<file path="config.mk">
export PLATFORM = ihp-sg13g2
export DESIGN_NAME = mem_port_arbiter
export DESIGN_NICKNAME = d
export VERILOG_FILES = /design/src/rtl/riscv_pkg.sv /design/src/rtl/mem_byte_lane.sv /design/src/rtl/mem_port_arbiter.sv
export SDC_FILE = /design/constraint.sdc
export NUM_CORES = 1
export LEC_CHECK = 0
export ABC_AREA = 1
export BUFFER_PORTS_ARGS = -buffer_cell sg13g2_buf_4
export CORE_ASPECT_RATIO = 0.6
export CORE_MARGIN = 24
export CORE_UTILIZATION = 49
export DETAILED_ROUTE_END_ITERATION = 10
export GPL_TIMING_DRIVEN = 0
export PLACE_DENSITY = 0.88
export SLEW_MARGIN = 20
export SYNTH_ARGS = -nofsm -noshare
export SYNTH_HDL_FRONTEND = slang
export SYNTH_SLANG_ARGS = --single-unit
</file>
<file path="constraint.sdc">
create_clock -name clk -period 1.7 [get_ports clk]
set_input_delay 0.085 -clock clk [delete_from_list [all_inputs] [get_ports clk]]
set_output_delay 0.085 -clock clk [all_outputs]
set_load 0.01 [all_outputs]
</file>
<file path="src/rtl/riscv_pkg.sv">
// Shared core types: opcodes, memory-arbiter states and requester ids.
// Width defaults for the shared instruction/data memory port.
package riscv_pkg;

   localparam int data_width_p = 32;
   localparam int addr_p       = 10;
   localparam int byte_addr_p  = 12;

   typedef enum logic [3:0] {
      ADD, ADDI, LW, SW, LBU, SB, BEQ, JAL
   } t_risc_v_op;

   typedef enum logic [2:0] {
      IDLE, FETCH, LOAD, STORE, ERR
   } t_arb_state;

   typedef enum logic {
      REQ_IF, REQ_D
   } t_requester;

endpackage

</file>
<file path="src/rtl/mem_byte_lane.sv">
// Byte lane helper: zero-extended byte extract and byte merge
// into a memory word, selected by a 2-bit little-endian offset.
module mem_byte_lane #(
   parameter int DATA_W = 32
) (
   input  logic [DATA_W-1:0] word_i,
   input  logic [1:0]        off_i,
   input  logic [7:0]        byte_i,
   output logic [DATA_W-1:0] ext_o,
   output logic [DATA_W-1:0] merged_o
);

   logic [4:0] sh;

   assign sh = {off_i, 3'b000};

   always_comb begin
      ext_o            = '0;
      ext_o[7:0]       = word_i[sh +: 8];
      merged_o         = word_i;
      merged_o[sh +: 8] = byte_i;
   end

endmodule

</file>
<file path="src/rtl/mem_port_arbiter.sv">
// Shares one single-port memory between fetch and load/store (LBU, SB).
// Define MEM_ARB_RR_EN for round-robin arbitration instead of data-first.
module mem_port_arbiter
   import riscv_pkg::*;
#(
   parameter int DATA_W  = data_width_p,
   parameter int ADDR_W  = addr_p,
   parameter int BADDR_W = byte_addr_p
) (
   input  logic               clk,
   input  logic               rst,
   input  logic               if_req_i,
   input  logic [BADDR_W-1:0] if_addr_i,
   output logic               if_gnt_o,
   output logic               if_rvalid_o,
   output logic [DATA_W-1:0]  if_rdata_o,
   input  logic               d_req_i,
   input  t_risc_v_op         d_op_i,
   input  logic [BADDR_W-1:0] d_addr_i,
   input  logic [7:0]         d_wdata_i,
   output logic               d_gnt_o,
   output logic               d_done_o,
   output logic [DATA_W-1:0]  d_rdata_o,
   output logic               d_err_o,
   output logic               mem_en_o,
   output logic               mem_we_o,
   output logic [ADDR_W-1:0]  mem_addr_o,
   output logic [DATA_W-1:0]  mem_wdata_o,
   input  logic [DATA_W-1:0]  mem_rdata_i
);

   t_arb_state        state_q, state_d;
   logic [ADDR_W-1:0] addr_q, addr_d;
   logic [1:0]        off_q, off_d;
   logic [7:0]        wdata_q, wdata_d;
   logic              data_wins;
   logic              pick_d;
   logic              pick_if;
   logic [DATA_W-1:0] lane_ext;
   logic [DATA_W-1:0] lane_merged;
   logic              unused_ok;

   assign unused_ok = &{1'b0, if_addr_i[1:0]};

`ifdef MEM_ARB_RR_EN
   t_requester last_q, last_d;

   assign data_wins = (last_q == REQ_IF);
`else
   assign data_wins = 1'b1;
`endif

   assign pick_d  = d_req_i && (data_wins || !if_req_i);
   assign pick_if = if_req_i && !pick_d;

   mem_byte_lane #(
      .DATA_W(DATA_W)
   ) u_lane (
      .word_i  (mem_rdata_i),
      .off_i   (off_q),
      .byte_i  (wdata_q),
      .ext_o   (lane_ext),
      .merged_o(lane_merged)
   );

   always_comb begin
      state_d     = state_q;
      addr_d      = addr_q;
      off_d       = off_q;
      wdata_d     = wdata_q;
`ifdef MEM_ARB_RR_EN
      last_d      = last_q;
`endif
      if_gnt_o    = 1'b0;
      if_rvalid_o = 1'b0;
      if_rdata_o  = '0;
      d_gnt_o     = 1'b0;
      d_done_o    = 1'b0;
      d_rdata_o   = '0;
      d_err_o     = 1'b0;
      mem_en_o    = 1'b0;
      mem_we_o    = 1'b0;
      mem_addr_o  = '0;
      mem_wdata_o = '0;
      // Outputs are forced quiet while reset is held.
      if (!rst) begin
         case (state_q)
            IDLE: begin
               if (pick_d) begin
                  d_gnt_o = 1'b1;
                  addr_d  = d_addr_i[BADDR_W-1:2];
                  off_d   = d_addr_i[1:0];
                  wdata_d = d_wdata_i;
`ifdef MEM_ARB_RR_EN
                  last_d  = REQ_D;
`endif
                  if (d_op_i == LBU || d_op_i == SB) begin
                     mem_en_o   = 1'b1;
                     mem_addr_o = d_addr_i[BADDR_W-1:2];
                     state_d    = (d_op_i == SB) ? STORE : LOAD;
                  end else begin
                     state_d = ERR;
                  end
               end else if (pick_if) begin
                  if_gnt_o   = 1'b1;
                  mem_en_o   = 1'b1;
                  mem_addr_o = if_addr_i[BADDR_W-1:2];
                  addr_d     = if_addr_i[BADDR_W-1:2];
`ifdef MEM_ARB_RR_EN
                  last_d     = REQ_IF;
`endif
                  state_d    = FETCH;
               end
            end
            FETCH: begin
               if_rvalid_o = 1'b1;
               if_rdata_o  = mem_rdata_i;
               state_d     = IDLE;
            end
            LOAD: begin
               d_done_o  = 1'b1;
               d_rdata_o = lane_ext;
               state_d   = IDLE;
            end
            STORE: begin
               mem_en_o    = 1'b1;
               mem_we_o    = 1'b1;
               mem_addr_o  = addr_q;
               mem_wdata_o = lane_merged;
               d_done_o    = 1'b1;
               state_d     = IDLE;
            end
            ERR: begin
               d_done_o = 1'b1;
               d_err_o  = 1'b1;
               state_d  = IDLE;
            end
            default: state_d = IDLE;
         endcase
      end
   end

   always_ff @(posedge clk or posedge rst) begin
      if (rst) begin
         state_q <= IDLE;
         addr_q  <= '0;
         off_q   <= '0;
         wdata_q <= '0;
      end else begin
         state_q <= state_d;
         addr_q  <= addr_d;
         off_q   <= off_d;
         wdata_q <= wdata_d;
      end
   end

`ifdef MEM_ARB_RR_EN
   always_ff @(posedge clk or posedge rst) begin
      if (rst) begin
         last_q <= REQ_IF;
      end else begin
         last_q <= last_d;
      end
   end
`endif

endmodule

</file>
Word-level counts from Yosys, hierarchy flattened
Cells that the tools add are included.
Cells by class
  div/mod/pow operators: 0
  multiply operators: 0
  $lt $le $gt $ge: 0
  shift-type cells: 3
  multiplexer cells: 38
  $add $sub $neg: 1
  bitwise gates (word level): 1
  eq/ne operators: 7
  reductions and logical operators: 9
Operators with widths (count)
  32-bit two-way mux: 4
  10-bit two-way mux: 6
  32-bit bitwise mux: 1
  8-bit by 7-bit variable shift with 32-bit output (first input constant): 1
  32-bit by 6-bit indexed part select with 8-bit output: 1
  8-bit by 7-bit indexed part select with 32-bit output: 1
  10-bit one-hot mux with 2 select lines: 1
  1-bit two-way mux: 19
  8-bit two-way mux: 2
  3-bit two-way mux: 4
  4-bit by 3-bit == test with 1-bit output (second input constant): 2
  5-bit negation with 7-bit output: 1
  3-bit by 2-bit == test with 1-bit output (second input constant): 2
  3-bit AND reduction: 2
  3-bit by 1-bit == test with 1-bit output (second input constant): 1
  3-bit == test (second input constant): 1
  3-bit zero test: 1
  3-bit != test (second input constant): 1
  3-bit OR reduction: 1
  1-bit one-hot mux with 2 select lines: 1
  2-bit AND reduction: 1
  2-bit nonzero test: 1
  1-bit logical AND: 1
  1-bit zero test: 1
  other kinds (2): 2
Storage, ports and cells
  RAM bits: 0
  register bits after elaboration: 23
  ROM bits: 0
  memories: 0
  latch bits: 0

Depth between registers and ports, before layout
Gate-level depths: netlist of run 1.
  depth after elaboration: 6
  depth in mapped cells: 7
  gate-level depth less buffers: 6

Modules after synthesis
From an unflattened synthesis of run 1, not the netlist that was laid out.
Second synthesis, totals
  cell total of the unflattened synthesis: 505
  area total of the unflattened synthesis: 5176.5 sq um
Modules (own cells, without submodules)
  mem_port_arbiter: sequential area each 1126.7 sq um, area each 3630.6 sq um, cells an instance 321, instances 1
  mem_byte_lane: sequential area each 0.0 sq um, area each 1545.9 sq um, cells an instance 184, instances 1

Worst setup path after synthesis of run 1
OpenSTA, ideal clock, no wires.
  path type: register -> register
  start point: register state_q[1]
  end point: register off_q[0]
  library setup time: 0.127 ns
  arrival time: 0.676 ns
  path buffers: 1
  clock period less this slack: 0.803 ns
  path slack: 0.897 ns
  stages on the path, launching flop included: 7
  path through: dfrbpq_1 nor2_2 nand2_2 nor2_2 buf_8 nand2_2 o21ai_1
On the way
  cells in the longest elaborated chain, start to end: 2
Ends and longest elaborated chain
  from (decl): RTL line mem_port_arbiter.sv:32  | t_arb_state state_q, state_d;
  from (signal assigned): RTL line mem_port_arbiter.sv:150  | state_q <= state_d;
  3-bit zero test: RTL line mem_port_arbiter.sv:87  | case (state_q)
  3-bit AND reduction (no source line)
  to (signal assigned): RTL line mem_port_arbiter.sv:147  | off_q <= '0;
  to (signal assigned): RTL line mem_port_arbiter.sv:152  | off_q <= off_d;
  to (decl): RTL line mem_port_arbiter.sv:34  | logic [1:0] off_q, off_d;
No other way between the ends.
A chain may end at the register's enable or synchronous reset.

Final worst setup path of run 1
  start point: register off_q[0]
  end point: output port mem_wdata_o[14]
On the way
  cells in the longest elaborated chain, start to end: 5
Ends and longest elaborated chain
  5-bit negation with 7-bit output (*): RTL line mem_byte_lane.sv:21  | merged_o[sh +: 8] = byte_i;
  8-bit by 7-bit indexed part select with 32-bit output or 8-bit by 7-bit variable shift with 32-bit output (tied branches): RTL line mem_byte_lane.sv:21
  32-bit bitwise mux (*): RTL line mem_byte_lane.sv:21
  32-bit two-way mux (*): RTL line mem_port_arbiter.sv:87
  32-bit two-way mux (*): RTL line mem_port_arbiter.sv:86  | if (!rst) begin
  to (decl): RTL line mem_port_arbiter.sv:28  | output logic [DATA_W-1:0] mem_wdata_o,
Mark *: on every way between the ends. The rest lies on a longest branch, timed or not.

==> results.cfg, run 1 <==
[flow_run]
drv_cap = 0

[synth]
syn_area_um2 = 4550
seq_area_frac_synth_pct = 24.8
syn_area_per_cell_um2 = 9.97
ys_warn_count = 1
ys_ff_latch = 23
syn_inst = 456
yosys.cell_types.count = 17

[layout]
nets = 744
antenna_cells = 0
nFillCells = 424
final_common_cell = buf_4
drive_gt1_share_pct = 29.8
syn_to_final_growth_pct = 60.3
final_cell_mix = 166 x buf_4, 135 x nand2_1, 67 x nor2_1, 61 x buf_1, 52 x a21oi_1
fin_cells = 671
multi_input_area_um2 = 2710
seq_area_um2 = 1130

[floorplan]
initial_core_util_pct = 50.9
dieArea_um2 = 21100
ios = 185
die_w_um = 172
core_area_um2 = 8930
rows = 19
die_h_um = 123
nWellTaps = 0

[power_and_ir_drop]
ir_drop_v = 0.0143
p_leak_uw = 0.167
powerDensity_nw_per_um2 = 293

[sta]
fmax_mhz = 694
slew_violations = 0
relSlewSlack_pct = 88.2
timing.final.ws_setup_ns = 0.259
fin_setup_tns_ns = 0
setup_viol = 0
drv_fanout = 0
worst_pin_slew_ns = 0.297
clock-skew-final_ns = 0.00195
post-route-min-period_ns = 1.44
finalHoldViolCount = 0
rsz0062_at_grt = false
fin_crit_sh_pct = 84.8

[detailed_routing]
num_vias = 3577
detail_route.iter0.violations = 247
wl_per_cell_um = 27.4
dr.pass1.iters = 4
wirelength_metal2_um = 8750
wl_metal3_um = 9020
route.detailed.drc = 0
viasPerCell = 5.33
dr_wl_metal4_um = 568
finalWirelength_um = 18400
ant_nets = 0

[grt]
antenna_found_initial = 0
grt_pass1_wl_um = 27100
grt_pass1_vias = 3610
grt_use_total_pct = 11.4
grt_start_max_net_pins = 11
overflow = 0

[cts]
root_buffer = buf_4
cts_setup_buffers = 0
cts_resized = 0
cts_buffer_depth = 2
cts.hold.buffers_added = 0
clkSlewWorstSetupHoldPaths_ns = 0.05
cts_tree = done
cts_max_level = 2
numClockSinks = 23
numCtsBuffers = 5
clkLatencyLatePin_ns = 0.19

[placed_design]
dp_hpwl_um = 16300
gp_congestion = 0.589
dpl.cell_count = 664
post-place-ws_ns = 0.476
port_buffers = 158

[critical_path]
criticalPathCategory = reg2out
required_ns = 1.62
ff2ff_setup_slack_ns = 0.45
critical_path.max_fanout = 8
r2r-start = state_q[2]
crit_path_end_kind = primary output
crit_slowest_cell = nor2_2
cpPeakStageDelay_ns = 0.22
crit_chain = inv_1 > nor2_2 > buf_8 > buf_1 > inv_2 > nand2_1 > a21oi_1 > buf_4
startpoint_type = flop
arrival_ns = 1.36
reg2reg_to = off_q[1]
r2r_cells = 7

[hold_path]
worstHoldStart = d_addr_i[0]
holdPathStages = 3
holdPathEnd = off_q[0]
min_path_type = in2reg

[run_status]
status = completed
layout make-up:
class / instances / share of cell area (%)
plain buffers: 47 / 5.85
repair buffers: 186 / 34.3
clock inverters: 1 / 0.0747
flip-flops and latches: 23 / 15.5
tie cells: 24 / 2.39
clock buffers: 5 / 0.996
multi-input cells: 335 / 37.2
inverters: 50 / 3.81
synth_stat cells (all sizes together):
master	instances	share of area, %
nand2	147	24
nor2	75	13
a21oi	52	10
inv	50	6.1
buf	47	9.4
nand3	24	4.8
dfrbpq	23	25
o21ai	22	4.4
nor2b	13	2.6
nand2b	2	0.40
tielo	1	0.16
per-stage QoR:
stage          total power (uW)  hold slack (ns)  instance area [um2]  util [%]
3_3_place_gp               1810            0.245                 7010      78.5
2_1_floorplan              1490            0.178                 4710         -
6_report                   2130           0.0439                 7290      81.6
5_1_grt                    2260           0.0382                 7290      81.6
4_1_cts                    2110           0.0416                 7280      81.5
3_5_place_dp               1880            0.246                 7200      80.7
critical path, delay by kind of cell (launching register included):
family	cells	cell delay (ns)
simple gates	2	0.28
compound gates	1	0.08
buf+inv	5	0.59
flops	1	0.21
worst max path at each step:
stage / startpoint / endpoint / slack (ns) / cells after the start
after CTS: state_q[1] / mem_wdata_o[14] / 0.26 / 9
after detailed placement: state_q[2] / off_q[1] / 0.48 / 7
after global routing: state_q[1] / mem_addr_o[8] / 0.15 / 9
final: off_q[0] / mem_wdata_o[14] / 0.26 / 8
after global placement: off_q[1] / d_rdata_o[1] / 0.66 / 7
after floorplan: off_q[0] / d_rdata_o[3] / 0.90 / 7
kinds of logic after synthesis:
kind of cell / count (synthesis) / synth area share, %
compound gates: 74 / 14.8
flops: 23 / 24.8
simple gates: 261 / 44.8
other cells: 1 / 0.160
buf+inv: 97 / 15.5
registers in the layout, indices dropped and copies added, names as in the netlist:
signal and flops:
state_q 3, wdata_q 8, off_q 2, addr_q 10
where the power goes:
group / total (uW) / switching [uW] / internal [uW]
sequential: 1040 / 109 / 932
clock: 235 / 124 / 110
combinational: 859 / 502 / 357
total: 2130 / 735 / 1400
routing by layer:
layer   up-vias  track usage, %  part of all wire, %
Metal5        -               0                 0.22
Metal4        4               0                  3.1
Metal3      105            20.3                   49
Metal2     1662            25.8                   48
Metal1     1806               -                    -
(Power assumes the default switching activity.)
==> run 2, diff against run 1 <==
--- a/config.mk
+++ b/config.mk
@@ -9,10 +9,10 @@
 export BUFFER_PORTS_ARGS = -buffer_cell sg13g2_buf_4
 export CORE_ASPECT_RATIO = 0.6
 export CORE_MARGIN = 24
-export CORE_UTILIZATION = 49
+export CORE_UTILIZATION = 46
 export DETAILED_ROUTE_END_ITERATION = 10
 export GPL_TIMING_DRIVEN = 0
-export PLACE_DENSITY = 0.88
+export PLACE_DENSITY = 0.83
 export SLEW_MARGIN = 20
 export SYNTH_ARGS = -nofsm -noshare
 export SYNTH_HDL_FRONTEND = slang
==> constraint.sdc (replaced) <==
create_clock -name clk -period 1.4 [get_ports clk]
set_input_delay 0.07 -clock clk [delete_from_list [all_inputs] [get_ports clk]]
set_output_delay 0.07 -clock clk [all_outputs]
set_load 0.01 [all_outputs]
==> run 2 against run 1 <==
Effect of this change: clock skew about the same; worst setup slack lost 0.17 ns; count of clock-buffer cells in the layout did not move; die area grew 4.3%; global-route usage decreased by 0.79 points; first-iteration DRC count fell by 11%; final cell count grew 1.5%; critical endpoint is now d_gnt_o; highest routed layer unchanged.
==> results.cfg, run 2 (synthesized netlist as in run 1, its figures left out) <==
[run_status]
status = completed

[cts]
numCtsBuffers = 5
numClockSinks = 23
cts_buffer_depth = 2
cts_tree = done
clkSlewWorstSetupHoldPaths_ns = 0.04
root_buffer = buf_4
cts_max_level = 2
clkLatencyLatePin_ns = 0.19

[sta]
whs_ns = 0.0337
worst_pin_slew_ns = 0.277
relSlewSlack_pct = 89.0
post-route-min-period_ns = 1.32
fin_crit_sh_pct = 94.0
drv_fanout = 0
clock-skew-final_ns = 0.00218
finalHoldViolCount = 0
setup_viol = 0
fmax_mhz = 760
slew_violations = 0

[detailed_routing]
viasPerCell = 5.34
route.detailed.drc = 0
ant_nets = 0
num_vias = 3635
dr.pass1.iters = 4
finalWirelength_um = 18100
detail_route.iter0.violations = 221
wl_per_cell_um = 26.6

[hold_path]
holdPathStages = 3
min_path_type = in2reg
holdPathEnd = wdata_q[3]
worstHoldStart = d_wdata_i[3]

[critical_path]
arrival_ns = 1.25
ff2ff_setup_slack_ns = 0.10
critical_path.max_fanout = 8
startpoint_type = flop
crit_path_end_kind = primary output
crit_chain = nor2_2 > nand2_2 > nor2_2 > buf_8 > buf_1 > buf_4
path_common_cell = nor2_2
criticalPathCategory = reg2out
r2r_cells = 8
crit_slowest_cell = dfrbpq_1
required_ns = 1.33
r2r-start = state_q[2]
reg2reg_to = off_q[0]
cpPeakStageDelay_ns = 0.22

[flow_run]
drv_cap = 0

[grt]
grt_pass1_wl_um = 26000
grt_pass1_vias = 3533
grt_start_max_net_pins = 9
antenna_found_initial = 0
grt_use_total_pct = 10.6
overflow = 0

[floorplan]
die_h_um = 125
die_w_um = 176
rows = 19
dieArea_um2 = 22000
nWellTaps = 0
core_area_um2 = 9200
ios = 185
initial_core_util_pct = 49.4

[placed_design]
port_buffers = 158
dpl.cell_count = 664
gp_congestion = 0.619
dp_hpwl_um = 15900

[layout]
nFillCells = 433
final_cell_mix = 168 x buf_4, 135 x nand2_1, 67 x nor2_1, 64 x buf_1, 51 x a21oi_1
multi_input_area_um2 = 2710
drive_gt1_share_pct = 30.7
reg_top3 = addr_q x10, wdata_q x8, state_q x3
regMostFlops = addr_q
syn_to_final_growth_pct = 62.6
fin_cells = 681
seq_area_um2 = 1130
largest_register_ffs = 10
final_common_cell = buf_4
nets = 754
fin_util_pct = 80.3
antenna_cells = 0

[power_and_ir_drop]
ir_drop_v = 0.00686
p_leak_uw = 0.177
powerDensity_nw_per_um2 = 353
p_int_uw = 1720
p_sw_share_pct = 33.9
p_seq_share_pct = 48.7
power.switching_uw = 886
power_frac_clock_pct = 10.6
power_frac_comb_pct = 40.8
run 2: cell count changes in the layout (fill, tap and decap cells not counted):
cell      change
a21oi_1       -1
buf_2         +5
dfrbpq_1      -1
buf_1         +3
buf_4         +2
dfrbpq_2      +1
a21oi_2       +1
run 2: routing by layer:
layer	vias to the layer above	track usage, %	routed length, um	part of all wire, %
Metal5	-	0	24	0.13
Metal4	3	0	592	3.3
Metal3	130	18.9	8710	48
Metal2	1676	24.1	8820	49
Metal1	1826	-	-	-
run 2: metrics by stage:
| step | instance area (um2) | setup TNS (ns) | power (uW) | setup WS (ns) |
|---|---|---|---|---|
| 2_1_floorplan | 4710 | 0 | 1810 | 0.597 |
| 3_3_place_gp | 7010 | 0 | 2210 | 0.363 |
| 3_5_place_dp | 7200 | 0 | 2280 | 0.189 |
| 4_1_cts | 7280 | 0 | 2550 | 0.0164 |
| 5_1_grt | 7390 | -0.0102 | 2760 | -0.00309 |
| 6_report | 7390 | 0 | 2610 | 0.0840 |
run 2: cell type report:
class / instances / share of cell area (%)
plain buffers: 47 / 5.77
clock buffers: 5 / 0.982
clock inverters: 1 / 0.0736
inverters: 50 / 3.76
multi-input cells: 335 / 36.7
flip-flops and latches: 23 / 15.3
tie cells: 24 / 2.36
repair buffers: 196 / 35.1
run 2: how the worst max path moves through the flow:
stage	from	end	slack, ns	depth (start not counted)
floorplan	state_q[1]	off_q[0]	0.60	6
global placement	off_q[0]	d_rdata_o[6]	0.36	7
detailed placement	state_q[2]	off_q[0]	0.19	7
CTS	off_q[0]	mem_wdata_o[8]	0.02	8
global route	state_q[0]	if_rdata_o[23]	-0.003	7
finish	state_q[2]	d_gnt_o	0.08	6
run 2: critical path: cells and delay by family, from the launching register on:
kind | cells | cell delay, ns
buffers and inverters | 3 | 0.44
and+or+nand+nor | 3 | 0.40
DFF | 1 | 0.22
run 2: power by group through the flow:
stage               clock network (uW)  logic (uW)  registers (uW)
floorplan                            0         591            1220
global placement                     0         931            1280
detailed placement                   0         998            1280
CTS                                279        1000            1270
global route                       302        1170            1290
finish                             275        1060            1270
run 2: what timing repair did:
item / CTS / global route
gates resized for setup: 0 / 11
endpoints found under the setup margin: 0 / 43
hold buffers: 0 / 0
setup buffers: 0 / 11
==> run 3, diff against run 2 <==
--- a/config.mk
+++ b/config.mk
@@ -5,12 +5,12 @@
 export SDC_FILE = /design/constraint.sdc
 export NUM_CORES = 1
 export LEC_CHECK = 0
-export ABC_AREA = 1
 export BUFFER_PORTS_ARGS = -buffer_cell sg13g2_buf_4
 export CORE_ASPECT_RATIO = 0.6
 export CORE_MARGIN = 24
-export CORE_UTILIZATION = 46
+export CORE_UTILIZATION = 45
 export DETAILED_ROUTE_END_ITERATION = 10
+export GPL_ROUTABILITY_DRIVEN = 1
 export GPL_TIMING_DRIVEN = 0
 export PLACE_DENSITY = 0.83
 export SLEW_MARGIN = 20
==> run 3 against run 2 <==
Effect of this change: synthesized cell count fell by 26%; clock power rose by 3%; register-to-register slack improved by 0.03 ns; sequential cell count did not move; worst hold slack improved by 0.033 ns; via count fell by 14%; design area fell by 3.8%; global-route usage fell by 0.35 points; maximum frequency fell by 2.6%; die area fell by 2.9%; power rose by 2.8%; largest cell class unchanged; largest power group unchanged.
==> results.cfg, run 3 <==
[floorplan]
ios = 185
rows = 19
nWellTaps = 0
core_area_um2 = 9000
dieArea_um2 = 21400
die_h_um = 123
initial_core_util_pct = 47.3
die_w_um = 174

[sta]
fin_crit_sh_pct = 96.5
fmax_mhz = 740
finalHoldViolCount = 0
relSlewSlack_pct = 90.7
clock-skew-final_ns = 0.00622
worst_pin_slew_ns = 0.234
fin_setup_tns_ns = 0
post-route-min-period_ns = 1.35
timing.final.ws_setup_ns = 0.0491
drv_fanout = 0
setup_viol = 0
slew_violations = 0

[placed_design]
dp_hpwl_um = 15100
dpl.cell_count = 540
post-place-ws_ns = 0.0357
gp_congestion = 0.603
postPlaceCellArea_um2 = 6870
port_buffers = 157

[layout]
stdcell_area_um2 = 7110
syn_to_final_growth_pct = 67.1
drive_gt1_share_pct = 35.4
final_common_cell = buf_4
antenna_cells = 0
reg_top3 = addr_q x10, wdata_q x8, state_q x3
regMostFlops = addr_q
nets = 629
fin_cells = 556
nFillCells = 400
final_cell_mix = 166 x buf_4, 68 x nand2_1, 58 x buf_1, 45 x and2_1, 32 x a21oi_1
largest_register_ffs = 10

[critical_path]
crit_path_end_kind = primary output
startpoint_type = flop
criticalPathCategory = reg2out
required_ns = 1.33
critical_path.max_fanout = 8
arrival_ns = 1.28

[cts]
cts.hold.buffers_added = 0
numClockSinks = 23
clkSlewWorstSetupHoldPaths_ns = 0.05
clkLatencyLatePin_ns = 0.19
cts_max_level = 2
numCtsBuffers = 5
cts_tree = done
cts_buffer_depth = 2
root_buffer = buf_4

[flow_run]
drv_cap = 0

[synth]
ys_warn_count = 1
synth_compound_area_share_pct = 10.7
synth.area.mux_share_pct = 16.1
synth_commonest_cells = 70 x nand2_1, 45 x and2_1, 43 x buf_1
synth_largest_area_cell = dfrbpq_1
synth.most_common_cell = nand2_1
ys_ff_latch = 23
synth_xor_area_share_pct = 0
synthFlopType = dfrbpq_1
yosys.area.top_type_share_pct = 26.5
syn_area_per_cell_um2 = 12.6
synth_comb_area_leader = simple AND/OR/NAND/NOR gates
syn_inst = 337
yosys.area_share.simple_pct = 36.9
synth_area_leaders = dfrbpq_1 26%, nand2_1 12%, and2_1 9.6%, mux2_1 9.0%, buf_1 7.3%
syn_area_um2 = 4250
seq_area_frac_synth_pct = 26.5
yosys.cell_types.count = 23

[detailed_routing]
viasPerCell = 5.65
detail_route.iter0.violations = 187
route.detailed.drc = 0
wl_per_cell_um = 31.3
num_vias = 3141
finalWirelength_um = 17400
dr.pass1.iters = 4
ant_nets = 0

[grt]
grt_use_total_pct = 10.3
grt_pass1_vias = 3226
antenna_found_initial = 0
grt_pass1_wl_um = 24900
overflow = 0
grt_start_max_net_pins = 9

[power_and_ir_drop]
ir_drop_v = 0.00723
p_leak_uw = 0.189
finalPower_uw = 2680
powerDensity_nw_per_um2 = 377

[hold_path]
min_path_type = in2reg

[run_status]
status = completed
run 3: cell count changes after synthesis, moves of 19 or more:
cell     delta
nand2_1    -65
nor2_1     -64
and2_1     +45
inv_1      -40
mux2_1     +21
a21oi_1    -20
o21ai_1    -19
run 3: logic make-up after synthesis:
family,count (synthesis)
buffers and inverters,56
AOI/OAI and AO/OA,46
DFF,23
other,1
and+or+nand+nor,182
muxes,29
run 3: worst paths after layout:
kind                       slack [ns]         start              to  cells past startpoint
min in group asynchronous        0.33           rst      wdata_q[6]                      3
setup / recovery                 0.05      off_q[0]  mem_wdata_o[0]                      7
setup reg to reg                 0.13    state_q[0]       addr_q[8]                      7
max in group asynchronous        0.78           rst       addr_q[1]                      4
hold / removal                   0.07  d_wdata_i[5]      wdata_q[5]                      2
hold reg to reg                  0.32     addr_q[7]       addr_q[7]                      1
run 3: what timing repair did:
item	in CTS	in global routing
pin swaps	2	1
setup endpoints to repair	70	66
cloned	0	0
setup buffers	8	3
gates resized for setup	6	20
run 3: layout make-up:
cell class | instances | area [um2] | share of cell area [%]
multi-input cells | 257 | 2730 | 38.4
inverters | 7 | 38.1 | 0.536
flip-flops and latches | 23 | 1130 | 15.9
plain buffers | 48 | 365 | 5.13
repair buffers | 191 | 2590 | 36.4
clock inverters | 1 | 5.44 | 0.0766
clock buffers | 5 | 72.6 | 1.02
tie cells | 24 | 174 | 2.45
run 3: critical path, cell delays in order, from the launching register on:
cell,delay (ns)
dfrbpq_1,0.17
buf_2,0.13
buf_2,0.12
buf_4,0.12
nor2_2,0.20
nand2_1,0.10
a21oi_1,0.12
buf_4,0.13
run 3: layer usage:
metal   track usage (%)  routed length (um)
Metal5                0                   6
Metal4                0                 615
Metal3             18.8                8640
Metal2             22.6                8170
run 3: power by group:
part           internal (uW)  total (uW)  switching (uW)
combinational            625        1150             520
clock                    134         283             149
sequential              1130        1250             120
total                   1890        2680             790
run 3: per-stage QoR:
stage	utilization, %	hold WS (ns)
after detailed placement	76.3	0.263
after floorplan	-	0.178
final	79.0	0.0662
after global placement	74.5	0.249
after global routing	79.0	0.0504
after CTS	78.2	0.0579
